==> src/rtl/io_bus_arbiter.sv <==
`default_nettype none
// ============================================================================
// Module      : io_bus_arbiter
// Description : Two-master round-robin arbiter in front of the single-client
//               IO controller port (ADDR[31]=1 space). One outstanding
//               transaction at a time, with a per-transaction timeout.
// Revision    : 1.0 - initial release
// ============================================================================
module io_bus_arbiter #(
  parameter int          TIMEOUT  = 255,
  parameter logic [31:0] ERR_DATA = 32'hFFFF_FFFF
) (
  input  logic        CLK,
  input  logic        RST,
  // master 0 (CPU load/store unit)
  input  logic [31:0] M0_ADDR,
  input  logic [31:0] M0_DIN,
  input  logic        M0_WE,
  input  logic        M0_RREQ,
  output logic [31:0] M0_DO,
  output logic        M0_RDY,
  // master 1 (debug/DMA)
  input  logic [31:0] M1_ADDR,
  input  logic [31:0] M1_DIN,
  input  logic        M1_WE,
  input  logic        M1_RREQ,
  output logic [31:0] M1_DO,
  output logic        M1_RDY,
  // slave (IO controller)
  output logic [31:0] S_ADDR,
  output logic [31:0] S_DIN,
  output logic        S_WE,
  output logic        S_RREQ,
  input  logic [31:0] S_DO,
  input  logic        S_RDY,
  // status
  output logic [1:0]  GRANT,
  output logic        TIMEOUT_ERR
);

  localparam int CW = $clog2(TIMEOUT + 1);

  localparam logic [1:0] ST_IDLE  = 2'd0;
  localparam logic [1:0] ST_ISSUE = 2'd1;
  localparam logic [1:0] ST_WAIT  = 2'd2;
  localparam logic [1:0] ST_RESP  = 2'd3;

  logic [1:0]    state_q, state_d;
  logic [1:0]    grant_q, grant_d;
  logic          last_q, last_d;       // 1 = master 1 was served last
  logic [31:0]   cmd_addr_q, cmd_addr_d;
  logic [31:0]   cmd_din_q, cmd_din_d;
  logic          cmd_we_q, cmd_we_d;
  logic          cmd_rd_q, cmd_rd_d;
  logic [31:0]   s_addr_q, s_addr_d;
  logic [31:0]   s_din_q, s_din_d;
  logic [CW-1:0] cnt_q, cnt_d;
  logic [31:0]   m0_do_q, m0_do_d;
  logic [31:0]   m1_do_q, m1_do_d;
  logic          tmo_err_q, tmo_err_d;

  logic          m0_req, m1_req, pick_m1;
  logic [CW-1:0] cnt_inc;
  logic [31:0]   resp_data;

  // Request decode, owner selection and next-state computation.
  always_comb begin
    m0_req     = M0_ADDR[31] & (M0_WE | M0_RREQ);
    m1_req     = M1_ADDR[31] & (M1_WE | M1_RREQ);
    // M1 wins when alone, or on a tie when M0 was served last.
    pick_m1    = m1_req & (~m0_req | ~last_q);
    cnt_inc    = (cnt_q == CW'(TIMEOUT)) ? cnt_q : cnt_q + CW'(1);
    resp_data  = S_DO;

    state_d    = state_q;
    grant_d    = grant_q;
    last_d     = last_q;
    cmd_addr_d = cmd_addr_q;
    cmd_din_d  = cmd_din_q;
    cmd_we_d   = cmd_we_q;
    cmd_rd_d   = cmd_rd_q;
    s_addr_d   = s_addr_q;
    s_din_d    = s_din_q;
    cnt_d      = cnt_q;
    m0_do_d    = m0_do_q;
    m1_do_d    = m1_do_q;
    tmo_err_d  = tmo_err_q;

    case (state_q)
      ST_IDLE: begin
        if (m0_req | m1_req) begin
          grant_d    = pick_m1 ? 2'b10 : 2'b01;
          cmd_addr_d = pick_m1 ? M1_ADDR : M0_ADDR;
          cmd_din_d  = pick_m1 ? M1_DIN  : M0_DIN;
          // A write wins when both WE and RREQ are raised.
          cmd_we_d   = pick_m1 ? M1_WE : M0_WE;
          cmd_rd_d   = ~cmd_we_d;
          state_d    = ST_ISSUE;
        end
      end
      ST_ISSUE: begin
        s_addr_d = cmd_addr_q;
        s_din_d  = cmd_din_q;
        cnt_d    = '0;
        state_d  = ST_WAIT;
      end
      ST_WAIT: begin
        if (S_RDY || (cnt_inc == CW'(TIMEOUT))) begin
          if (!S_RDY) begin
            resp_data = ERR_DATA;
            tmo_err_d = 1'b1;
          end
          // Read data lands in the owner's register so it is valid with RDY.
          if (cmd_rd_q) begin
            if (grant_q[0]) m0_do_d = resp_data;
            if (grant_q[1]) m1_do_d = resp_data;
          end
          state_d = ST_RESP;
        end else begin
          cnt_d = cnt_inc;
        end
      end
      ST_RESP: begin
        last_d  = grant_q[1];
        grant_d = 2'b00;
        state_d = ST_IDLE;
      end
      default: state_d = ST_IDLE;
    endcase
  end

  // State and datapath registers with synchronous reset.
  always_ff @(posedge CLK) begin
    if (RST) begin
      state_q    <= ST_IDLE;
      grant_q    <= 2'b00;
      last_q     <= 1'b1;
      cmd_addr_q <= '0;
      cmd_din_q  <= '0;
      cmd_we_q   <= 1'b0;
      cmd_rd_q   <= 1'b0;
      s_addr_q   <= '0;
      s_din_q    <= '0;
      cnt_q      <= '0;
      m0_do_q    <= '0;
      m1_do_q    <= '0;
      tmo_err_q  <= 1'b0;
    end else begin
      state_q    <= state_d;
      grant_q    <= grant_d;
      last_q     <= last_d;
      cmd_addr_q <= cmd_addr_d;
      cmd_din_q  <= cmd_din_d;
      cmd_we_q   <= cmd_we_d;
      cmd_rd_q   <= cmd_rd_d;
      s_addr_q   <= s_addr_d;
      s_din_q    <= s_din_d;
      cnt_q      <= cnt_d;
      m0_do_q    <= m0_do_d;
      m1_do_q    <= m1_do_d;
      tmo_err_q  <= tmo_err_d;
    end
  end

  // Slave strobes drop combinationally on S_RDY so the slave never re-triggers.
  always_comb begin
    S_WE   = cmd_we_q & (state_q == ST_WAIT) & ~S_RDY;
    S_RREQ = cmd_rd_q & (state_q == ST_WAIT) & ~S_RDY;
  end

  assign S_ADDR      = s_addr_q;
  assign S_DIN       = s_din_q;
  assign GRANT       = grant_q;
  assign TIMEOUT_ERR = tmo_err_q;
  assign M0_DO       = m0_do_q;
  assign M1_DO       = m1_do_q;
  assign M0_RDY      = (state_q == ST_RESP) & grant_q[0];
  assign M1_RDY      = (state_q == ST_RESP) & grant_q[1];

endmodule
`default_nettype wire
==> config.mk <==
export PLATFORM = ihp-sg13g2
export DESIGN_NAME = io_bus_arbiter
export DESIGN_NICKNAME = d
export VERILOG_FILES = /design/src/rtl/io_bus_arbiter.sv
export SDC_FILE = /design/constraint.sdc
export NUM_CORES = 1
export LEC_CHECK = 0
export BUFFER_PORTS_ARGS = -buffer_cell sg13g2_buf_2
export CAP_MARGIN = 20
export CORE_MARGIN = 20
export CORE_UTILIZATION = 48
export DETAILED_ROUTE_END_ITERATION = 8
export GPL_TIMING_DRIVEN = 0
export PLACE_DENSITY = 0.78
export SYNTH_ARGS = -nofsm -noshare
export SYNTH_HDL_FRONTEND = slang
export SYNTH_SLANG_ARGS = --single-unit
==> constraint.sdc <==
create_clock -name CLK -period 1.01 [get_ports CLK]
set_input_delay 0.0505 -clock CLK [delete_from_list [all_inputs] [get_ports CLK]]
set_output_delay 0.0505 -clock CLK [all_outputs]
set_load 0.01 [all_outputs]
==> ihp-sg13g2_excerpts/config.mk <==
# Some lines of ihp-sg13g2/config.mk
# A value set with ?= is a default, which the design's own settings replace.
export DONT_USE_CELLS += \
sg13g2_lgcp_1 \
sg13g2_sighold \
sg13g2_slgcp_1 \
sg13g2_dfrbp_2
export IO_PLACER_V ?= Metal2
export IO_PLACER_H ?= Metal3
export CORE_MARGIN ?= 17.5
export PLACE_DENSITY ?= 0.65
export MIN_ROUTING_LAYER    ?= Metal2
export MAX_ROUTING_LAYER    ?= Metal5
==> ihp-sg13g2_excerpts/tech.lef <==
# Some lines of ihp-sg13g2/lef/sg13g2_tech.lef
LAYER Metal1
  TYPE ROUTING ;
  DIRECTION HORIZONTAL ;
  PITCH 0.42 ;
  WIDTH 0.16 ;
END Metal1
LAYER Metal2
  TYPE ROUTING ;
  DIRECTION VERTICAL ;
  PITCH 0.48 ;
  WIDTH 0.20 ;
END Metal2
LAYER Metal3
  TYPE ROUTING ;
  DIRECTION HORIZONTAL ;
  PITCH 0.42 ;
  WIDTH 0.20 ;
END Metal3
LAYER Metal4
  TYPE ROUTING ;
  DIRECTION VERTICAL ;
  PITCH 0.48 ;
  WIDTH 0.20 ;
END Metal4
LAYER Metal5
  TYPE ROUTING ;
  DIRECTION HORIZONTAL ;
  PITCH 0.42 ;
  WIDTH 0.20 ;
END Metal5
# Some lines of ihp-sg13g2/lef/sg13g2_stdcell.lef
SITE CoreSite
  CLASS CORE ;
  SIZE 0.48 BY 3.78 ;
END CoreSite
==> ihp-sg13g2_excerpts/setRC.tcl <==
# Some lines of ihp-sg13g2/setRC.tcl
# Resistance in kohm and capacitance in pF, per um of wire. Final timing uses extracted values instead.
set_layer_rc -layer Metal2 -resistance 2.53519E-03 -capacitance 1.69121E-04
set_layer_rc -layer Metal3 -resistance 1.54329E-03 -capacitance 1.82832E-04
set_layer_rc -layer Metal4 -resistance 6.31424E-04 -capacitance 1.66454E-04
set_layer_rc -layer Metal5 -resistance 6.84051E-04 -capacitance 8.57431E-05
set_wire_rc -signal -resistance 2.07259E-03 -capacitance 1.73072E-04
set_wire_rc -clock -resistance 2.48603E-03 -capacitance 1.44812E-04
==> ihp-sg13g2_excerpts/cells.lib <==
/* Parts of the Liberty data used for synthesis and timing (excerpt, values as in the source).
   Cells: for some kinds of gate, the type with the most instances after synthesis (run 1). Some
   cells of the worst setup path after synthesis (run 1) are included. Some of that path's arcs have
   their delay table, with only the index points near the path's slews and loads. Of an arc's
   conditions, only those that set its delay on the path are kept. Other cells, attributes and
   tables are omitted. */
/* ihp-sg13g2/lib/sg13g2_stdcell_typ_1p20V_25C.lib */
library (sg13g2_stdcell_typ_1p20V_25C) {
  delay_model : table_lookup;
  capacitive_load_unit (1,pf);
  leakage_power_unit : "1pW";
  time_unit : "1ns";
  voltage_unit : "1V";
  nom_temperature : 25;
  nom_voltage : 1.2;
  operating_conditions (sg13g2_stdcell_typ_1p20V_25C) {
    process : 1;
    temperature : 25;
    voltage : 1.2;
  }
  lu_table_template (TIMING_DELAY_7x7ds1) {
    variable_1 : input_net_transition;
    variable_2 : total_output_net_capacitance;
  }
  cell (sg13g2_a221oi_1) {
    area : 14.5152;
    pin (Y) {
      direction : "output";
      function : "!((A1*A2)+(B1*B2)+C1)";
      timing () {
        related_pin : "A2";
        timing_sense : negative_unate;
        timing_type : combinational;
        when : "(A1 * B1 * !B2 * !C1)";
        cell_rise (TIMING_DELAY_7x7ds1) {
          index_1 ("0.0186, 0.0966");
          index_2 ("0.001, 0.0234");
          values ( \
            "0.118621, 0.318279", \
            "0.148888, 0.349803" \
          );
        }
      }
    }
    pin (A1) {
      direction : "input";
      capacitance : 0.00296655;
    }
    pin (A2) {
      direction : "input";
      capacitance : 0.00300247;
    }
    pin (B1) {
      direction : "input";
      capacitance : 0.00292453;
    }
    pin (B2) {
      direction : "input";
      capacitance : 0.00302059;
    }
    pin (C1) {
      direction : "input";
      capacitance : 0.0028559;
    }
  }
  cell (sg13g2_and2_2) {
    area : 10.8864;
    pin (X) {
      direction : "output";
      function : "(A*B)";
      timing () {
        related_pin : "B";
        timing_sense : positive_unate;
        timing_type : combinational;
        cell_rise (TIMING_DELAY_7x7ds1) {
          index_1 ("0.0186, 0.0966, 0.174");
          index_2 ("0.001, 0.0468, 0.078");
          values ( \
            "0.0863817, 0.164218, 0.208246", \
            "0.119986, 0.198528, 0.24261", \
            "0.144608, 0.224905, 0.269037" \
          );
        }
      }
    }
    pin (A) {
      direction : "input";
      capacitance : 0.00253864;
    }
    pin (B) {
      direction : "input";
      capacitance : 0.00255322;
    }
  }
  cell (sg13g2_and4_1) {
    area : 14.5152;
    pin (X) {
      direction : "output";
      function : "(A*B*C*D)";
      timing () {
        related_pin : "D";
        timing_sense : positive_unate;
        timing_type : combinational;
        cell_rise (TIMING_DELAY_7x7ds1) {
          index_1 ("0.0186, 0.0966");
          index_2 ("0.001, 0.0234");
          values ( \
            "0.139669, 0.222515", \
            "0.167619, 0.250848" \
          );
        }
      }
    }
    pin (A) {
      direction : "input";
      capacitance : 0.00236977;
    }
    pin (B) {
      direction : "input";
      capacitance : 0.00249579;
    }
    pin (C) {
      direction : "input";
      capacitance : 0.00249119;
    }
    pin (D) {
      direction : "input";
      capacitance : 0.00249915;
    }
  }
  cell (sg13g2_buf_16) {
    area : 45.36;
    pin (X) {
      direction : "output";
      function : "A";
      timing () {
        related_pin : "A";
        timing_sense : positive_unate;
        timing_type : combinational;
        cell_fall (TIMING_DELAY_7x7ds1) {
          index_1 ("0.0186, 0.0966, 0.174");
          index_2 ("0.001, 0.3744");
          values ( \
            "0.0631229, 0.12956", \
            "0.100157, 0.167888", \
            "0.124746, 0.194519" \
          );
        }
      }
    }
    pin (A) {
      direction : "input";
      capacitance : 0.0170499;
    }
  }
  cell (sg13g2_buf_8) {
    area : 23.5872;
    pin (X) {
      direction : "output";
      function : "A";
      timing () {
        related_pin : "A";
        timing_sense : positive_unate;
        timing_type : combinational;
        cell_fall (TIMING_DELAY_7x7ds1) {
          index_1 ("0.0186, 0.0966, 0.174");
          index_2 ("0.001, 0.1872");
          values ( \
            "0.0630408, 0.128584", \
            "0.100198, 0.166951", \
            "0.124937, 0.193854" \
          );
        }
      }
    }
    pin (A) {
      direction : "input";
      capacitance : 0.00856578;
    }
  }
  cell (sg13g2_dfrbpq_1) {
    area : 48.9888;
    cell_leakage_power : 510.516;
    pin (Q) {
      direction : "output";
      function : "IQ";
      timing () {
        related_pin : "CLK";
        timing_sense : non_unate;
        timing_type : rising_edge;
        cell_rise (TIMING_DELAY_7x7ds1) {
          index_1 ("0.0186, 0.0966");
          index_2 ("0.001, 0.0234, 0.039");
          values ( \
            "0.156312, 0.221556, 0.264872", \
            "0.193883, 0.259702, 0.303134" \
          );
        }
      }
    }
    pin (CLK) {
      direction : "input";
      capacitance : 0.00276968;
    }
    pin (D) {
      direction : "input";
      capacitance : 0.00141962;
    }
    pin (RESET_B) {
      direction : "input";
      capacitance : 0.00508666;
    }
    ff (IQ,IQN) {
      clear : "RESET_B'";
      clocked_on : "CLK";
      next_state : "D";
    }
  }
  cell (sg13g2_inv_1) {
    area : 5.4432;
    cell_leakage_power : 63.0032;
    pin (Y) {
      direction : "output";
      function : "!(A)";
    }
    pin (A) {
      direction : "input";
      capacitance : 0.00286745;
    }
  }
  cell (sg13g2_nand2_1) {
    area : 7.2576;
    cell_leakage_power : 81.2456;
    pin (Y) {
      direction : "output";
      function : "!(A*B)";
    }
    pin (A) {
      direction : "input";
      capacitance : 0.00288593;
    }
    pin (B) {
      direction : "input";
      capacitance : 0.00297812;
    }
  }
  cell (sg13g2_nor2_1) {
    area : 7.2576;
    cell_leakage_power : 82.9235;
    pin (Y) {
      direction : "output";
      function : "!(A+B)";
    }
    pin (A) {
      direction : "input";
      capacitance : 0.00304068;
    }
    pin (B) {
      direction : "input";
      capacitance : 0.00291906;
    }
  }
  cell (sg13g2_o21ai_1) {
    area : 9.072;
    pin (Y) {
      direction : "output";
      function : "!((A1+A2)*B1)";
      timing () {
        related_pin : "A2";
        timing_sense : negative_unate;
        timing_type : combinational;
        cell_fall (TIMING_DELAY_7x7ds1) {
          index_1 ("0.0186, 0.0966, 0.174");
          index_2 ("0.001, 0.0234");
          values ( \
            "0.0393224, 0.133673", \
            "0.0625656, 0.168741", \
            "0.0752713, 0.197652" \
          );
        }
      }
    }
    pin (A1) {
      direction : "input";
      capacitance : 0.00337155;
    }
    pin (A2) {
      direction : "input";
      capacitance : 0.0033406;
    }
    pin (B1) {
      direction : "input";
      capacitance : 0.00320963;
    }
  }
}
==> Yosys cells after proc, flatten, opt, wreduce, memory -nomap -nowiden <==
Cells that the tools add are included.
{ "op_classes": {"addsub": 1, "eq_ne": 8, "mux": 13, "n_bitwise": 17, "n_reduce_logical": 11} }
{ "op_table": {"columns": ["op", "count"], "rows": [
  ["$mux W32", 3],
  ["$eq A8 B8 Y1 const B", 2],
  ["$mux W8", 2],
  ["$pmux W8 S2", 1],
  ["$and A1 B1 Y1", 9],
  ["$add A8 B1 Y8 const B", 1],
  ["$mux W2", 4],
  ["$pmux W2 S4", 1],
  ["$reduce_and A2 Y1", 4],
  ["$reduce_and A4 Y1", 2],
  ["$ne A2 B2 Y1 const B", 3],
  ["$eq A2 B2 Y1 const B", 2],
  ["$not A1 Y1", 4],
  ["$or A1 B1 Y1", 4],
  ["$pmux W2 S2", 1],
  ["$reduce_bool A2 Y1", 2],
  ["$reduce_and A3 Y1", 1],
  ["$eq A2 B1 Y1 const B", 1],
  ["$logic_not A2 Y1", 1],
  ["$logic_or A1 B1 Y1", 1],
  ["$mux W1", 1]
]} }
{ "totals": {"reg_bits": 208, "in_bits": 167, "output_inout_bits": 135} }

==> Logic depth before layout (Yosys ltp) <==
Gate-level depths: netlist (run 1).
{ "depth": {"ltp_word": 8, "mapped_depth": 9, "ltp_nobuf": 5} }

==> Least setup slack after synthesis (run 1) <==
No wires, ideal clock.
{ "synth_path": {"kind": "reg2reg", "startpoint": "register cnt_q[6]", "endpoint": "register m0_do_q[10], in the netlist M0_DO[10]", "setup_time_ps": 138, "arrival_time_ps": 909, "required_time_ps": 872, "setup_slack_ps": -37, "stages_incl_launch_ff": 8, "n_path_buf": 3, "path_cell_list": "dfrbpq_1 -> buf_8 -> and4_1 -> and2_2 -> o21ai_1 -> buf_8 -> buf_16 -> a221oi_1"} }
{ "synth_between": {"elab_chain_cells": 5, "word_cells_on_any_way": 6} }
{ "synth_lines": {"columns": ["item", "line_no", "text"], "rows": [
  ["start: declaration", "57", "logic [CW-1:0] cnt_q, cnt_d;"],
  ["start signal: assignment", "158", "cnt_q <= cnt_d;"],
  ["$add A8 B1 Y8 or $eq A8 B8 Y1 (tied branches)", "72", "cnt_inc = (cnt_q == CW'(TIMEOUT)) ? cnt_q : cnt_q + CW'(1);"],
  ["$mux W8 (*)", "72", null],
  ["$eq A8 B8 Y1 (*)", "108", "if (S_RDY || (cnt_inc == CW'(TIMEOUT))) begin"],
  ["$logic_or A1 B1 Y1 (*)", "108", null],
  ["$reduce_and A4 Y1 (no line) (*)", null, null],
  ["end signal: assignment", "159", "m0_do_q <= m0_do_d;"],
  ["end: declaration", "58", "logic [31:0] m0_do_q, m0_do_d;"]
]} }
Mark *: on every way between the ends. The rest lies on a longest branch, timed or not.
A chain may end at the register's enable or synchronous reset.

==> Worst setup path in the final report (run 1) <==
{ "layout_path": {"startpoint": "register state_q[0]", "endpoint": "register m1_do_q[11], in the netlist M1_DO[11]"} }
{ "layout_between": {"elab_chain_cells": 2} }
{ "layout_lines": {"columns": ["item", "line_no", "text"], "rows": [
  ["start: declaration", "48", "logic [1:0] state_q, state_d;"],
  ["start signal: assignment", "149", "state_q <= state_d;"],
  ["$eq A2 B2 Y1", "89", "case (state_q)"],
  ["$reduce_and A4 Y1 (no line)", null, null],
  ["end signal: assignment", "160", "m1_do_q <= m1_do_d;"],
  ["end: declaration", "59", "logic [31:0] m1_do_q, m1_do_d;"]
]} }
No other way between the ends.

==> The excerpt's cells in the synthesized netlist (run 1) <==
{ "synth_cells_by_type": {"columns": ["cell", "count", "area_um2"], "rows": [
  ["dfrbpq_1", 208, 10189.7],
  ["nand2_1", 139, 1008.8],
  ["inv_1", 102, 555.2],
  ["nor2_1", 101, 733.0],
  ["a221oi_1", 64, 929.0],
  ["buf_8", 17, 401.0],
  ["o21ai_1", 10, 90.7],
  ["buf_16", 8, 362.9],
  ["and4_1", 1, 14.5],
  ["and2_2", 1, 10.9],
  ["other types (23)", 351, 4193.0],
  ["all cells", 1002, 18488.6]
]} }

==> Cell delays on the worst setup path before layout (run 1) <==
No wires, ideal clock.
{ "synth_launch": {"kind": "reg2reg", "launch_clock_arrival_ns": 0.0000} }
{ "synth_arcs": {"columns": ["cell", "arc", "edge_in_out", "input_transition_ns", "fanout", "load_pF", "cell_delay_ns", "t_out_ns"], "rows": [
  ["dfrbpq_1", "CLK -> Q", "rise -> rise", 0.0000, 1, 0.0087, 0.1698, 0.1698],
  ["buf_8", "A -> X", "rise -> rise", 0.0467, 6, 0.0177, 0.0761, 0.2458],
  ["and4_1", "D -> X", "rise -> rise", 0.0237, 2, 0.0057, 0.1589, 0.4048],
  ["and2_2", "B -> X", "rise -> rise", 0.0496, 3, 0.0102, 0.1153, 0.5201],
  ["o21ai_1", "A2 -> Y", "rise -> fall", 0.0401, 1, 0.0084, 0.0781, 0.5982],
  ["buf_8", "A -> X", "fall -> fall", 0.0757, 5, 0.0562, 0.1099, 0.7081],
  ["buf_16", "A -> X", "fall -> fall", 0.0380, 10, 0.0295, 0.0774, 0.7855],
  ["a221oi_1", "A2 -> Y", "fall -> rise", 0.0222, 1, 0.0014, 0.1237, 0.9092]
]} }
{ "synth_path_end": {"arrival_time_ns": 0.9092, "required_time_ns": 0.8722, "setup_slack_ns": -0.0370} }

==> results of run 1 <==
==> worst reg2reg max path, stage delays in order (launching register included) <==
cell	delay, ps
dfrbpq_2	190
buf_8	80
buf_16	70
nor2b_2	50
and3_1	140
o21ai_1	60
buf_4	120
buf_8	90
buf_8	70
a221oi_1	210
==> layout make-up <==
type                       instances  area, um2  share of cell area, %
inverter                         102        561                   1.91
tie                              208       1510                   5.13
sequential                       208      10200                   34.7
multi-input combinational        607       7400                   25.1
timing repair buffer             482       6590                   22.4
clock buffer                      33       1390                   4.72
buffer                            77       1770                   6.01
==> timing repair <==
item	CTS	global route
endpoints found under the hold margin	64	2
setup buffers	39	41
gates resized for setup	295	236
setup endpoints to repair	212	211
pin swaps	113	130
hold buffers	31	1
==> how the worst max path moves through the flow <==
stage,end,startpoint,slack [ps]
after floorplan,M0_DO[10],cnt_q[6],-4
after global placement,cmd_din_q[4],M1_WE,-230
after detailed placement,cmd_din_q[3],M1_WE,-980
after CTS,M1_DO[16],state_q[0],-160
after global routing,M0_DO[15],cnt_q[6],-300
final,M1_DO[11],state_q[0],-240
==> power by group through the flow <==
stage          sequential (mW)  clock [mW]  combinational [mW]
6_report                  12.0        6.84                3.77
5_1_grt                   12.0        7.12                4.00
4_1_cts                   12.0        6.79                3.16
3_5_place_dp              12.0           0                2.24
3_3_place_gp              12.0           0                2.08
2_1_floorplan             12.0           0                1.40
==> kinds of logic (layout without fill, tap and decap cells) <==
logic type	Yosys count	count (layout)
and+or+nand+nor	384	384
buffers and inverters	186	694
AOI/OAI and AO/OA	158	158
other	1	208
muxes	65	65
DFF	208	208
==> layout by cell type (no fill, tap or decap), types with 2 or more instances in the layout <==
cell,Yosys,final
buf_2,16,323
tiehi,1,208
dfrbpq_1,208,199
inv_1,102,101
buf_16,8,92
nand2_2,1,80
buf_1,30,72
nor2_1,101,70
nor2_2,37,68
nor3_2,38,66
a21oi_2,2,64
a221oi_1,64,64
mux2_1,65,63
nand2_1,139,60
buf_8,17,59
dlygate4sd3_1,0,32
a21oi_1,77,15
buf_4,13,14
o21ai_1,10,10
dfrbpq_2,0,9
nand3_1,7,7
nand2b_1,5,5
nor3_1,33,5
and2_1,6,4
and3_1,4,3
nor4_2,1,3
nor2b_1,5,3
a22oi_1,3,3
and2_2,1,3
mux2_2,0,2
nor2b_2,0,2
==> routing by layer <==
layer | part of all wire [%] | vias up
Metal5 | 0.070 | -
Metal4 | 4.5 | 6
Metal3 | 41 | 356
Metal2 | 54 | 4477
Metal1 | - | 4750
==> flip-flops by register name, summed over array words and instances (netlist names) <==
name / flops
cnt_q: 8
cmd_rd_q: 1
cmd_din_q: 32
TIMEOUT_ERR: 1
M0_DO: 32
S_ADDR: 32
cmd_we_q: 1
state_q: 2
cmd_addr_q: 32
S_DIN: 32
last_q: 1
GRANT: 2
M1_DO: 32
==> metrics.txt, run 1 <==
status=finished with violations; failing checks=setup timing; Gate power share=16.7%; initial core utilization=49.0%; Placed Instances=1,581; dominant synthesized flop cell=dfrbpq_1; Worst-Margin Slew=around 270 ps; core region area=about 38,000 um2; cell area power density=between 700 and 800 nW/um2; GRT overflow=0; Metal4 wire len=between 2000 and 2500 um; Port Buffers=300; Clock Path Buffers=3; Clock Latency Late Sink=300 ps; Root Driver=buf_8; max-fanout violation count=0; CP arrival=1380 ps; largest family of logic cells by synthesized area=simple AND/OR/NAND/NOR gates; total power=roughly 23 mW; sequential area share after synthesis=55.1%; routed wire length on Metal3=21,800 um; grt Metal2 use=29.7%; hold wc startpoint=M1_ADDR[20]; Cell variety after synth=33; CP max FO=6; count leader, synth=dfrbpq_1; fin crit period=roughly 1300 ps; die extent in y=236 um; worst reg-to-reg path cell count=9; crit-path max cell delay=210 ps; worst path required time=roughly 1100 ps; GRT Metal4 Usage=less than 1%; CTS Buf Count=31; P_int=18.3 mW; DR WL/cell=31.0 um; Avg Cell Area, Syn=18.5 um2; Reg clk slew, reported paths=approximately 30 ps; RR Endpoint=M1_DO[11]; top-level port count=slightly above 300; Worst VDD drop=0.00858 V; mapped cell area=between 15,000 and 20,000 um2; antenna violations before repair=0; hold_ws=38.4 ps; CP cell instances=buf_8 > buf_16 > nor2b_2 > and3_1 > o21ai_1 > buf_4 > buf_8 > buf_8 > a221oi_1; Antenna Cells=0; Area Growth Syn to Fin=59.1%; share of layout cells above drive strength 1=46.0%; RSZ-0062 raised after global routing=yes; xor and xnor fraction of the mapped netlist area=0%; worst setup path category=flip-flop to flip-flop; Post-Layout Cell Count=1,717; top cells by area, synth=dfrbpq_1 (55%), mux2_1 (6.4%), nand2_1 (5.5%); nets=1,884; Worst slew margin=89.4%; switching power total=4.31 mW; clock sink count=208; Final Cell Area=29,400 um2; Endpoint, Worst Hold=cmd_addr_q[20]; Synth top area share=55.1%; global-route usage over all layers=11.6%; fmax=0.799 GHz; Metal2 wire length=29,000 um; Setup WS pre-CTS=-985 ps; simple-gate share of the synthesized area=18.6%; multiplexer area fraction after synthesis=6.38%; worst reg2reg setup slack=-240 ps; Final Util=77.9%; 1st-pass router iterations=5; most used cell, CP=buf_8; largest net degree at the start of global routing=11; Final period util=124%; Leak Pwr=840 nW; MaxCap Viol Count=0; Total Neg Setup Slack=-22,480 ps; CP max stage cell=a221oi_1; via count=~9,600; post-place instance area=23,200 um2; Antenna Violating Nets Remaining=0; Yosys reg bits=208; Synth Instances=1,002; max-slew violation count=0; CP Depth=9; CP startpoint kind=flip-flop; Compound-Gate Fraction of Synth Area=9.77%; cell row count=around 50; Setup Skew=8.35 ps; initial DRC count=697; Final setup viols=between 200 and 250; r2r startpoint=state_q[0]; GR Util Metal3=roughly 17%; first-pass GRT wire length=73,400 um; Die Wd=between 200 and 250 um; DR DRC count=0; Synth top cells by count=dfrbpq_1 (208), nand2_1 (139), inv_1 (102), nor2_1 (101), a21oi_1 (77); CP top delay family=buffers and inverters; post-DP HPWL=37,100 um; PnR worst setup slack=-242 ps; Clk pwr share=30.3%; switching part of the total=19.1%; CTS tree=built; routability cong.=0.579; Ys Warns=1; Critical Path End Type=flip-flop; Synth area leader=dfrbpq_1; vias in the first global route=9,558; htree depth=2; GR peak layer=Metal2; Via density=roughly 5.6; Final Hold Viols=0; hold path depth=4; final WL=about 53,000 um; total die area=55,800 um2; Filler Cells Inserted=1,388; Tapcells=0; HP Class=input port to flip-flop; Worst Path Buf+Inv=5; Reg power frac=53.1%
No activity file was read; power rests on OpenSTA's default activity.
==> inputs of run 2 (changes only) <==
- BUFFER_PORTS_ARGS: -buffer_cell sg13g2_buf_2 -> default
- CORE_UTILIZATION: 48 -> 55
- DONT_BUFFER_PORTS: default -> 1
- PLACE_DENSITY: 0.78 -> 0.77
==> run 2 against run 1 <==
Net effect: the flow still finishes with violations (setup timing); combinational power down 2%; sequential cell count stayed put; die area down 11%; cell area fell by 5.5%; critical endpoint is now M0_DO[15]; largest cell class unchanged.
==> metrics.txt, run 2 (same netlist as run 1, synthesis figures left out) <==
GRT Metal4 Usage=1.08%; Final Util=85.6%; fin crit period=1260 ps; CTS Buf Count=31; PnR worst setup slack=-245 ps; post-DP HPWL=33,800 um; Worst Path Buf+Inv=3; CP top delay family=compound AO/OA/AOI/OAI gates; crit path capture=M0_DO[15]; share of layout cells above drive strength 1=27.0%; htree depth=2; total power=22.6 mW; RR Endpoint=M0_DO[15]; Antenna Violating Nets Remaining=0; total die area=roughly 50,000 um2; largest net degree at the start of global routing=9; CTS tree=built; Final setup viols=between 200 and 250; Final Cell Area=27,800 um2; commonest cells after routing, fill and taps aside=tiehi (208), dfrbpq_1 (201), dlygate4sd3_1 (141), inv_1 (101), nand2_1 (100); crit-path max cell delay=220 ps; final WL=55,400 um; Leak Pwr=619 nW; GRT overflow=0; CP max stage cell=dfrbpq_2; Post-Layout Cell Count=1,516; DR WL/cell=between 30 and 40 um; Die Wd=about 220 um; top-level port count=302; Reg clk slew, reported paths=approximately 30 ps; Critical path origin=GRANT[0]; worst setup path category=flip-flop to flip-flop; Critical Path End Type=flip-flop; most common cell after layout, fill and taps aside=tiehi; die extent in y=223 um; GR peak layer=Metal2; MaxCap Viol Count=0; GR Util Metal3=18.4%; fmax=0.796 GHz; failing checks=setup timing; status=finished with violations; 1st-pass router iterations=5; Tapcells=0; worst reg-to-reg path cell count=7; CP max FO=8; CP cell instances=nand2_1 > nor3_1 > o21ai_1 > buf_8 > buf_16 > buf_8 > a221oi_1; HP Class=input port to flip-flop; cell row count=47; Via density=6.22; RSZ-0062 raised after global routing=yes; DR DRC count=0; r2r startpoint=GRANT[0]; Final Hold Viols=0; grt Metal2 use=between 30% and 40%; Worst VDD drop=approximately 0.056 V; Root Driver=buf_8; Worst slew margin=88.7%; worst reg2reg setup slack=-250 ps; max-slew violation count=0; CP startpoint kind=flip-flop; Worst-Margin Slew=283 ps; first-pass GRT wire length=75,700 um; routability cong.=about 0.61; via count=9,426; initial core utilization=56.9%; post-place instance area=between 20,000 and 25,000 um2; Setup Skew=6.39 ps; vias in the first global route=9,162; Clock Latency Late Sink=around 300 ps; worst path required time=between 1000 and 1500 ps; core region area=approximately 32,000 um2; antenna violations before repair=0; CP Depth=7; Final period util=124%; most used cell, CP=buf_8; Port Buffers=0; global-route usage over all layers=13.3%; Clock Path Buffers=3; nets=1,683; Placed Instances=1,280; Area Growth Syn to Fin=50.4%; max-fanout violation count=0; clock sink count=about 210; initial DRC count=approximately 640; Antenna Cells=0; cell area power density=813 nW/um2; CP arrival=1390 ps
-- run 2: changes by cell type in the layout (fill, tap and decap cells not counted), moves of 13 or more --
| cell | change |
|---|---|
| a21oi_1 | +38 |
| a21oi_2 | -38 |
| buf_2 | -300 |
| dlygate4sd3_1 | +109 |
| nand2_1 | +40 |
| nand2_2 | -40 |
| nor2_1 | -13 |
| nor2_2 | +13 |
-- run 2: worst min path at each step --
| stage | depth (start not counted) | startpoint | slack, ps | endpoint |
|---|---|---|---|---|
| after global routing | 3 | M0_ADDR[29] | 3 | cmd_addr_q[29] |
| final | 3 | M1_DIN[4] | 10 | cmd_din_q[4] |
| after CTS | 2 | S_DO[12] | -130 | M0_DO[12] |
| after floorplan | 2 | S_DO[0] | 180 | M0_DO[0] |
| after detailed placement | 2 | S_DO[31] | 190 | M0_DO[31] |
| after global placement | 2 | S_DO[31] | 180 | M1_DO[31] |
-- run 2: stage by stage --
stage	hold slack, ps	setup slack, ps	TNS [ps]
6_report	12.1	-245	-29430
5_1_grt	3.11	-312	-40810
4_1_cts	-125	-179	-16160
3_5_place_dp	189	-976	-104210
3_3_place_gp	184	-161	-16060
2_1_floorplan	179	-3.53	-106
-- run 2: where the power goes --
part / internal (mW) / switching, mW
Clock: 4.37 / 2.44
Combinational: 2.14 / 1.57
Sequential: 11.8 / 0.272
-- run 2: metal layers --
| metal | up-vias | routed length [um] |
|---|---|---|
| Metal1 | 4356 | - |
| Metal2 | 4520 | 30100 |
| Metal5 | - | 42 |
| Metal4 | 4 | 4410 |
| Metal3 | 546 | 20900 |
-- run 2: final cells by class --
class	count	area, um2
Sequential cell	208	10200
Clock buffer	33	1390
Timing Repair Buffer	277	5280
Tie cell	208	1510
Multi-Input combinational cell	607	7050
Buffer	81	1820
Inverter	102	557
Fill cell	914	4690
-- run 2: worst register-to-register path, stage delays in order (launching register included) --
cell	delay, ps
dfrbpq_2	220
nand2_1	120
nor3_1	140
o21ai_1	110
buf_8	120
buf_16	80
buf_8	80
a221oi_1	210
-- run 2: what timing repair did --
item	in CTS	in global routing
cloned	0	0
endpoints found under the hold margin	118	4
resized for setup	330	93
setup buffers	48	19
setup endpoints to repair	210	210
hold buffers	136	5
pin swaps	142	63
==> inputs of run 3 (changes only) <==
- ABC_AREA: default -> 1
==> run 3 against run 2 <==
Net effect: the flow still finishes with violations (setup timing); utilization rose by 1.4 points; largest power group unchanged; synthesized cell count rose by 2.3%; global-route usage rose by 1.5 points; highest routed layer unchanged.
==> metrics.txt, run 3 <==
Total Neg Setup Slack=-68,400 ps; Setup WS pre-CTS=-822 ps; mapped cell area=17,700 um2; Worst Path Buf+Inv=4; switching power total=~4.7 mW; Clk pwr share=between 20% and 30%; CTS Buf Count=31; Antenna Violating Nets Remaining=0; cell area power density=850 nW/um2; HP Class=input port to flip-flop; Final Hold Viols=0; total die area=48,100 um2; Synth top cells by count=dfrbpq_1 (208), inv_1 (146), a21oi_1 (141), o21ai_1 (135), nand2_1 (96); Synth area leader=dfrbpq_1; CP arrival=1950 ps; switching part of the total=20.3%; die extent in y=219 um; Root Driver=buf_8; Metal2 wire length=29,900 um; antenna violations before repair=0; Worst-Margin Slew=236 ps; initial DRC count=around 1,100; Cell variety after synth=28; Reg area=10,200 um2; largest family of logic cells by synthesized area=compound AO/OA/AOI/OAI gates; Synth top area share=57.7%; via count=~10,000; DR DRC count=0; Avg Cell Area, Syn=17.2 um2; CP top delay family=simple AND/OR/NAND/NOR gates; post-DP HPWL=35,700 um; most common cell after layout, fill and taps aside=tiehi; core region area=31,100 um2; RSZ-0062 raised after global routing=yes; global-route usage over all layers=14.8%; routability cong.=approximately 0.61; Port Buffers=0; CP max stage cell=nand3_1; GRT overflow=0; first-pass GRT wire length=79,400 um; worst setup path category=flip-flop to flip-flop; DR WL/cell=39.0 um; status=finished with violations; Die Wd=219 um; max-fanout violation count=0; Tapcells=0; final WL=61,400 um; crit-path max cell delay=220 ps; xor and xnor fraction of the mapped netlist area=0.411%; Compound-Gate Fraction of Synth Area=24.3%; Ys Warns=1; Antenna Cells=0; nets=1,740; Metal4 wire len=7950 um; Reg power frac=54.2%; vias in the first global route=between 9,000 and 10,000; initial core utilization=56.7%; Setup Skew=6.99 ps; CP cell instances=inv_2 > nor3_2 > nand3_1 > nor3_2 > buf_1 > a21oi_2 > nor2_2 > nand2_2 > nand2_2 > buf_16 > nand2_2 > buf_8 > nand2_2 > nor2b_2; most used cell, CP=nand2_2; post-place instance area=between 15,000 and 20,000 um2; share of layout cells above drive strength 1=20.7%; P_int=18.3 mW; CP max FO=5; footprint of the multi-input gates=6240 um2; PnR worst setup slack=-759 ps; Final period util=175%; routed wire length on Metal3=23,300 um; htree depth=2; hold_ws=just over 50 ps; top cells by area, synth=dfrbpq_1 (58%), a21oi_1 (7.2%), o21ai_1 (6.9%); Leak Pwr=578 nW; multiplexer area fraction after synthesis=0%; Filler Cells Inserted=826; Worst VDD drop=approximately 0.023 V; CTS tree=built; Worst slew margin=about nine tenths; Clock Latency Late Sink=approximately 300 ps; total power=23.0 mW; sequential area share after synthesis=57.7%; Final setup viols=202; failing checks=setup timing; MaxCap Viol Count=0; Synth Instances=1,025; Gate power share=between 10% and 20%; Reg clk slew, reported paths=30 ps; simple-gate share of the synthesized area=under 10%; 1st-pass router iterations=5; cell row count=46; count leader, synth=dfrbpq_1; Area Growth Syn to Fin=53.3%; Clock Path Buffers=3; max-slew violation count=0; CP startpoint kind=flip-flop; clock sink count=208; largest net degree at the start of global routing=11; fin crit period=1770 ps; Via density=~6.7; Yosys reg bits=208; commonest cells after routing, fill and taps aside=tiehi (208), dfrbpq_1 (201), dlygate4sd3_1 (158), inv_1 (141), o21ai_1 (135); Critical Path End Type=flip-flop; Final Cell Area=27,100 um2; Top Metal Used=Metal5; dominant synthesized flop cell=dfrbpq_1; worst path required time=around 1200 ps; fmax=around 0.57 GHz; top-level port count=slightly above 300
==> run 3: power groups by stage <==
stage | sequential [mW] | combinational, mW | clock (mW)
2_1_floorplan | 12.4 | 1.16 | 0
5_1_grt | 12.5 | 3.83 | 7.09
4_1_cts | 12.4 | 2.79 | 6.73
6_report | 12.5 | 3.66 | 6.87
3_5_place_dp | 12.5 | 1.67 | 0
3_3_place_gp | 12.5 | 1.49 | 0
==> run 3: layout make-up <==
type / instances / area share, %
inverter: 149 / 3.12
tie: 208 / 5.58
multi-input combinational: 585 / 23.0
timing repair buffer: 312 / 20.4
clock buffer: 33 / 5.13
buffer: 78 / 5.10
sequential: 208 / 37.7
==> run 3: cells by family after synthesis <==
| kind of cell | Yosys count |
|---|---|
| xor+xnor | 5 |
| compound gates | 399 |
| simple gates | 181 |
| other cells | 1 |
| buf+inv | 231 |
| flops | 208 |
==> run 3: worst paths after layout <==
check | start | to | slack, ps | cells past startpoint
max | cnt_q[2] | cnt_q[7] | -760 | 14
max reg2reg | cnt_q[2] | cnt_q[7] | -760 | 14
min | S_DO[15] | M1_DO[15] | 50 | 3
min reg2reg | cmd_addr_q[20] | S_ADDR[20] | 290 | 2
==> run 3: through the flow <==
| stage | util, % | std cells |
|---|---|---|
| after floorplan | - | 1232 |
| after global placement | 61.6 | 1232 |
| after detailed placement | 63.4 | 1308 |
| after CTS | 82.7 | 1551 |
| after global routing | 87.0 | 1573 |
| final | 87.0 | 1573 |
==> run 3: tightest hold or removal path: cells and delay by family <==
kind | cells | cell delay [ps]
simple gates | 1 | 100
compound gates | 2 | 140
==> run 3: timing repair <==
action,CTS,global route
hold endpoints to repair,117,1
hold buffers,157,1
setup endpoints to repair,209,205
setup buffers,59,22
pin swaps,45,49
gates resized for setup,258,124
==> run 3: layer usage <==
layer | global-route usage (%) | vias to the layer above
Metal3 | 20.4 | 902
Metal2 | 37.8 | 4986
Metal5 | 0 | -
Metal4 | 3.44 | 35
Metal1 | - | 4550
